===== src/rtl/flu_fifo_plus.sv =====
// rtl/flu_fifo_plus.sv - first-word-fall-through FIFO for FLU words with header/channel sideband
// Optional STATUS occupancy port enabled by defining FLU_FIFO_PLUS_STATUS_EN.
module flu_fifo_plus #(
    parameter int DATA_WIDTH    = 256,
    parameter int SOP_POS_WIDTH = 2,
    parameter int HEADER_WIDTH  = 8,
    parameter int CHANNEL_WIDTH = 2,
    parameter int ITEMS         = 16,
    localparam int EOP_POS_WIDTH     = $clog2(DATA_WIDTH / 8),
    localparam int SOP_POS_WIDTH_FIX = (SOP_POS_WIDTH < 1) ? 1 : SOP_POS_WIDTH,
    localparam int CNT_WIDTH         = $clog2(ITEMS) + 1
) (
    input  logic                         CLK,
    input  logic                         RESET,
    input  logic [DATA_WIDTH-1:0]        RX_DATA,
    input  logic [SOP_POS_WIDTH_FIX-1:0] RX_SOP_POS,
    input  logic [EOP_POS_WIDTH-1:0]     RX_EOP_POS,
    input  logic                         RX_SOP,
    input  logic                         RX_EOP,
    input  logic [HEADER_WIDTH-1:0]      RX_HEADER,
    input  logic [CHANNEL_WIDTH-1:0]     RX_CHANNEL,
    input  logic                         RX_SRC_RDY,
    output logic                         RX_DST_RDY,
    output logic [DATA_WIDTH-1:0]        TX_DATA,
    output logic [SOP_POS_WIDTH_FIX-1:0] TX_SOP_POS,
    output logic [EOP_POS_WIDTH-1:0]     TX_EOP_POS,
    output logic                         TX_SOP,
    output logic                         TX_EOP,
    output logic [HEADER_WIDTH-1:0]      TX_HEADER,
    output logic [CHANNEL_WIDTH-1:0]     TX_CHANNEL,
    output logic                         TX_SRC_RDY,
    input  logic                         TX_DST_RDY,
    output logic                         FULL,
    output logic                         EMPTY
`ifdef FLU_FIFO_PLUS_STATUS_EN
    ,
    output logic [CNT_WIDTH-1:0]         STATUS
`endif
);

    localparam int PTR_WIDTH  = $clog2(ITEMS);
    localparam int WORD_WIDTH = DATA_WIDTH + SOP_POS_WIDTH_FIX + EOP_POS_WIDTH + 2
                              + HEADER_WIDTH + CHANNEL_WIDTH;

    logic [WORD_WIDTH-1:0] mem [ITEMS];
    logic [PTR_WIDTH-1:0]  wr_ptr;
    logic [PTR_WIDTH-1:0]  rd_ptr;
    logic [CNT_WIDTH-1:0]  cnt;
    logic [CNT_WIDTH-1:0]  cnt_next;
    logic                  rx_rdy_q;
    logic                  push;
    logic                  pop;
    logic                  head_sop;
    logic                  head_eop;

    assign push = RX_SRC_RDY & rx_rdy_q;
    assign pop  = TX_SRC_RDY & TX_DST_RDY;

    always_comb begin
        cnt_next = cnt;
        case ({push, pop})
            2'b10:   cnt_next = cnt + CNT_WIDTH'(1);
            2'b01:   cnt_next = cnt - CNT_WIDTH'(1);
            default: cnt_next = cnt;
        endcase
    end

    always_ff @(posedge CLK or posedge RESET) begin
        if (RESET) begin
            wr_ptr   <= '0;
            rd_ptr   <= '0;
            cnt      <= '0;
            rx_rdy_q <= 1'b0;
        end else begin
            if (push) wr_ptr <= wr_ptr + PTR_WIDTH'(1);
            if (pop)  rd_ptr <= rd_ptr + PTR_WIDTH'(1);
            cnt      <= cnt_next;
            // Ready is registered, so a full FIFO cannot take a word in the cycle it pops.
            rx_rdy_q <= (cnt_next != CNT_WIDTH'(ITEMS));
        end
    end

    // Storage is deliberately left out of reset; stale entries are unreachable via the pointers.
    always_ff @(posedge CLK) begin
        if (push)
            mem[wr_ptr] <= {RX_DATA, RX_SOP_POS, RX_EOP_POS, RX_SOP, RX_EOP, RX_HEADER, RX_CHANNEL};
    end

    assign {TX_DATA, TX_SOP_POS, TX_EOP_POS, head_sop, head_eop, TX_HEADER, TX_CHANNEL} = mem[rd_ptr];

    assign EMPTY      = (cnt == '0);
    assign FULL       = (cnt == CNT_WIDTH'(ITEMS));
    assign TX_SRC_RDY = ~EMPTY;
    assign TX_SOP     = head_sop & TX_SRC_RDY;
    assign TX_EOP     = head_eop & TX_SRC_RDY;
    assign RX_DST_RDY = rx_rdy_q;

`ifdef FLU_FIFO_PLUS_STATUS_EN
    assign STATUS = cnt;
`endif

endmodule


===== config.mk =====
export PLATFORM = ihp-sg13g2
export DESIGN_NAME = flu_fifo_plus
export DESIGN_NICKNAME = d
export VERILOG_FILES = /design/src/rtl/flu_fifo_plus.sv
export SDC_FILE = /design/constraint.sdc
export NUM_CORES = 2
export LEC_CHECK = 0
export BUFFER_PORTS_ARGS = -buffer_cell sg13g2_buf_2
export CAP_MARGIN = 20
export CORE_MARGIN = 20
export CORE_UTILIZATION = 37
export DETAILED_ROUTE_END_ITERATION = 8
export PLACE_DENSITY_LB_ADDON = 0.3
export SLEW_MARGIN = 20
export SYNTH_ARGS = -nofsm -noshare
export SYNTH_HDL_FRONTEND = slang
export SYNTH_MEMORY_MAX_BITS = 65536
export SYNTH_SLANG_ARGS = --single-unit

===== constraint.sdc =====
create_clock -name CLK -period 1.4 [get_ports CLK]
set_input_delay 0.14 -clock CLK [delete_from_list [all_inputs] [get_ports CLK]]
set_output_delay 0.14 -clock CLK [all_outputs]
set_load 0.005 [all_outputs]

=== Word-level counts from Yosys, hierarchy flattened ===
Memory sizes are Yosys's and may differ from the RTL's.
Cells that the tools add are included.

* Input bits: 279
* Bits in writable memories: 4400
* Logic and storage cells: 22
* Memories kept: 1
* Flip-flop bits (word level): 14

* Equality and inequality tests: 4
* Mux-type cells: 3
* Bitwise logic cells: 5
* Add/sub/neg operators: 4
* Reductions and logical operators: 1

{| class="wikitable"
|+ Memory list
! name !! depth !! width !! read ports !! clocked after memory_dff !! wr ports !! line !! RTL
|-
| mem || 16 || 275 || 1 || 0 || 1 || 45 || <nowiki>logic [WORD_WIDTH-1:0] mem [ITEMS];</nowiki>
|}

{| class="wikitable"
|+ Operators with widths
! cell !! count
|-
| 5-bit case mux with 2 select lines || 1
|-
| 4-bit by 1-bit adder with 4-bit output, second input constant || 2
|-
| 5-bit by 1-bit adder with 5-bit output, second input constant || 1
|-
| 5-bit == test, second input constant || 1
|-
| 5-bit zero test || 1
|-
| 5-bit inequality test, second input constant || 1
|-
| 5-bit by 1-bit subtractor with 5-bit output, second input constant || 1
|-
| 1-bit bitwise AND || 4
|-
| 2-bit by 1-bit == test with 1-bit output, second input constant || 1
|-
| 2-bit == test, second input constant || 1
|-
| 1-bit 2-to-1 mux || 2
|-
| 1-bit inverter || 1
|}

=== Logic depth before layout (Yosys ltp) ===
* Word-level depth: 6
* Depth in mapped cells: 9

=== Worst setup path before layout ===
Ideal clock, no wire load.

* Path kind: flip-flop to flip-flop
* Start: reg rx_rdy_q (netlist: RX_DST_RDY)
* End: mem mem[11][100] in the netlist's numbering
* Clock period less this slack: 1.164 ns
* Data arrival time: 1.041 ns
* Buffers on the path: 5
* Setup slack: 0.236 ns
* Stages on the path, launching flop included: 10
* Required time: 1.278 ns
* Path through: dfrbpq_1 and2_1 buf_8 nand3_1 buf_4 nor2_2 buf_8 buf_16 buf_16 mux2_1

* Cells in the longest elaborated chain, start to end: 3

{| class="wikitable"
|+ Ends and longest elaborated chain
! element !! line !! RTL
|-
| start, declared || 50 || <nowiki>logic rx_rdy_q;</nowiki>
|-
| start signal, assigned || 79 || <nowiki>rx_rdy_q <= (cnt_next != CNT_WIDTH'(ITEMS));</nowiki>
|-
| 1-bit bitwise AND || 56 || <nowiki>assign push = RX_SRC_RDY & rx_rdy_q;</nowiki>
|-
| 1-bit 2-to-1 mux || 85 || <nowiki>if (push)</nowiki>
|-
| 1-bit 2-to-1 mux (implied by the code) || 86 || <nowiki>mem[wr_ptr] <= {RX_DATA, RX_SOP_POS, RX_EOP_POS, RX_SOP, RX_EOP, RX_HEADER, RX_CHANNEL};</nowiki>
|-
| end, declared || 45 ||
|}

Every way passes these cells.

=== Worst setup path in the final report ===
* Start: reg rd_ptr[0]
* End: out TX_EOP_POS[1]

* Cells in the longest elaborated chain, start to end: 1

{| class="wikitable"
|+ Ends and longest elaborated chain
! element !! line !! RTL
|-
| start, declared || 47 || <nowiki>logic [PTR_WIDTH-1:0] rd_ptr;</nowiki>
|-
| start signal, assigned || 76 || <nowiki>if (pop) rd_ptr <= rd_ptr + PTR_WIDTH'(1);</nowiki>
|-
| memory read 16 x 275 bit || - ||
|-
| end, declared || 26 || <nowiki>output logic [EOP_POS_WIDTH-1:0] TX_EOP_POS,</nowiki>
|}

Every way passes these cells.

==> results by group <==
Synthesis
  • Distinct cells, synth: 34
  • Mapped Avg Cell Area: 30.5 µm²
  • Cells after Synth: 12300
  • Mapped cell area: 0.375 mm²
  • Synth Register Bits: 4414
  • Area share of the largest cell type after synthesis: 57.6%
  • Top_reg_cell synth: dfrbpq_1
  • Post-synthesis sequential area ratio: 57.6%
  • Largest area contributor in the netlist: dfrbpq_1
  • Main area contributors after synthesis: dfrbpq_1 58%, mux2_1 21%, mux4_1 11%
  • Synth Warn #: 1

STA
  • Final worst-path cycle share: 154%
  • Final Hold Fails: 0
  • Final setup skew: 0.0568 ns
  • Fin crit period: 2.16 ns
  • TNS Setup: -443.38 ns
  • Max Slew Vio Count: 0
  • Max-fanout violation count: 4
  • Worst slew pin tran: 0.405 ns
  • Final worst-path setup slack: -0.756 ns
  • Fmax achieved: 464 MHz
  • Max transition margin: 83.8%
  • RSZ-0062 raised after global routing: true
  • Final Setup Violations: 3540

Critical path
  • Crit path max-delay family: buffers and inverters
  • CP most frequent cell: buf_8
  • Sum of buffers and inverters on the critical path: 7
  • Crit-path cells: buf_1 -> buf_8 -> buf_16 -> buf_8 -> buf_8 -> mux4_1 -> a22oi_1 -> nand2_2 -> buf_4 -> buf_2
  • Worst setup SP type: register
  • WP data arrival: 2.02 ns
  • Slowest CP cell: mux4_1
  • CP Class: reg -> out
  • Crit path required time: 1.26 ns
  • R2r setup slk: -0.34 ns
  • Crit Path Max Fanout: 7
  • Slowest stage delay, CP: 0.25 ns
  • Endpoint class of the critical path: primary output

Routing
  • DR DRC count: 0
  • Post-route ant nets: 0
  • Number of iterations in the first detailed-routing pass: 5
  • Vias per cell: 5.90
  • Routed WL per cell: 39.9 µm
  • Routed WL: 791000 µm
  • Drt initial violations: 4651
  • Via count: 117000

Power and ir drop
  • Int Power: 450 mW
  • Flop pwr share: 47.5%
  • Final Total Pwr: 577 mW
  • Gate power share: 31.2%
  • Clk pwr share: 21.4%
  • Maximum vdd drop: 30100 µV
  • Leakage power: 37700 nW
  • Psw: 126 mW
  • Switching portion of total power: 21.9%
  • Power density over cell area: 1200 mW/mm²

Global routing
  • Vias in the first global route: 131000
  • Grt total ovfl: 0
  • Largest net degree at the start of global routing: 17
  • Grt Metal4 use: 0.0315%
  • Global-route wire length before repair: 1130000 µm
  • GR Util Metal3: 15.2%
  • Metal2 Use GR: 21.4%
  • GRT Util Overall: 9.02%
  • Initial antenna violation count: 57
  • Most Crowded Layer GR: Metal2

Die
  • Die area: 1.10 mm²
  • Initial core utilization: 37.2%
  • # IOs: 558
  • Horiz. Die Dim: 1050 µm
  • CORE AREA: 1.01 mm²
  • # rows: 265
  • Chip height: 1050 µm
  • Well Taps: 0

Placed design
  • GPL Wtd Cong: 0.507
  • PortBufs: 557
  • Place WS: -0.536 ns
  • Cells after DPL: 18300
  • Post-DP HPWL: 585000 µm

CTS
  • CTS sink cnt: 4414
  • CTS max path bufs: 5
  • CTS HTree Levels: 7
  • Root Buffer: buf_16
  • Clk Latency, worst-skew pair: 0.60 ns
  • Clock-pin slew on the worst setup and hold paths: 0.02 ns
  • CTS tree: done
  • CTS buffer count: 750

Worst hold path
  • Tightest Hold Check Type: in -> reg

Final layout
  • Fraction of layout cells with a size suffix above 1: 16.4%
  • Net count reported at finish: 20000
  • Layout Area Growth over Synthesis: 27.7%
  • Finished Core Util: 47.5%
  • Non-Filler Instances: 19800

Status
  • Status: finished, violations left
  • Failing checks: fanout limit, setup timing

Flow run
  • MaxCap Viol Count: 0
[logic make-up (layout without fill, tap and decap cells)]
logic type | after synthesis | in the layout | synth area share, %
AOI/OAI and AO/OA | 563 | 563 | 1.62
xor gates and xnor gates | 11 | 11 | 0.0425
buffers and inverters | 1480 | 4573 | 7.55
DFF | 4414 | 4414 | 57.6
muxes | 5507 | 5507 | 32.5
other | 1 | 4410 | 0.00193
and+or+nand+nor | 341 | 341 | 0.716
[metal layers]
metal / routed length (µm) / up-vias
Metal5: 381 / -
Metal3: 360000 / 885
Metal1: - / 61200
Metal2: 423000 / 54800
Metal4: 7420 / 56
[metrics by stage]
stage | hold WS, ns | area (µm²)
final | 0.254 | 479000
after global routing | -0.000204 | 479000
after CTS | 0.000244 | 477000
after detailed placement | 0.309 | 424000
after global placement | 0.307 | 424000
after floorplan | 0.297 | 407000
[final cells by class]
cell class / count / area (µm²)
multi-input cells: 6422 / 131000
repair buffers: 3772 / 63800
flip-flops and latches: 4414 / 216000
tie cells: 4400 / 31900
clock buffers: 793 / 35900
inverters: 7 / 38.1
clock inverters: 1 / 10.9
diodes: 10 / 54.4
fillers: 52900 / 529000
[power by group through the flow]
stage	clock, mW	sequential, mW	combinational [mW]
floorplan	0	266	109
global placement	0	274	163
detailed placement	0	275	164
CTS	124	274	178
global route	129	278	192
finish	123	274	180
[path summary, 6_finish.rpt]
| check | startpoint | endpoint | cells after the start |
|---|---|---|---|
| max in group asynchronous | RESET | rd_ptr[0]$_DFFE_PP0P_ | 5 |
| max | rd_ptr[0]$_DFFE_PP0P_ | TX_EOP_POS[1] | 10 |
| min reg2reg | mem[4][40]$_DFFE_PP_ | mem[4][40]$_DFFE_PP_ | 1 |
| min | RX_DATA[181] | mem[15][200]$_DFFE_PP_ | 3 |
| min in group asynchronous | RESET | cnt[3]$_DFF_PP0_ | 4 |
| max reg2reg | RX_DST_RDY$_DFF_PP0_ | mem[7][82]$_DFFE_PP_ | 9 |
[timing repair]
item / 4_1_cts / 5_1_grt
setup buffers: 96 / 85
pin swaps: 332 / 185
gates cloned: 0 / 0
hold endpoints to repair: 4426 / 57
gates resized for setup: 627 / 182
endpoints found under the setup margin: 4459 / 4615
hold buffers: 572 / 14
[synthesized netlist by cell type, drive strengths merged, types with 2 or more instances]
cell    instances
nand2         281
nand2b          4
nor2b           7
inv             7
a22oi         548
and2            4
nor3            7
buf          1473
a21oi           8
xnor2          10
nand3           7
nand3b          2
dfrbpq       4414
or2             3
o21ai           5
mux2         4410
nor2           18
nor4            6
mux4         1097
[state kept, by name (all words and copies together), names as in the netlist]
| register | count |
|---|---|
| RX_DST_RDY | 1 |
| cnt | 5 |
| mem | 4400 |
| rd_ptr | 4 |
| wr_ptr | 4 |
[placed cells by master, fill, tap and decap left out, types with 2 or more instances in the layout]
cell / count
nor3_2: 3
nor2_2: 13
nor4_2: 4
nor2_1: 5
a21oi_1: 7
dfrbpq_2: 4
mux4_1: 1097
nand2_2: 155
nor2b_2: 2
xnor2_1: 10
or2_1: 3
buf_4: 266
buf_8: 773
nand2b_1: 4
nand3b_1: 2
o21ai_1: 5
nor3_1: 4
nand2_1: 126
antennanp: 10
buf_16: 1187
dlygate4sd3_1: 586
mux2_1: 4410
a22oi_1: 548
buf_2: 836
buf_1: 917
dfrbpq_1: 4410
nor4_1: 2
tiehi: 4400
nand3_1: 7
inv_1: 7
and2_1: 3
nor2b_1: 5
[worst register-to-register path: stages, from the launching register on]
cell and delay [ns]:
dfrbpq_1 0.17, and2_1 0.18, nand3b_1 0.12, buf_4 0.11, nor2_2 0.11, buf_16 0.14
buf_8 0.16, buf_16 0.11, buf_1 0.28, mux2_1 0.23
Power figures use the tool's default switching activity.
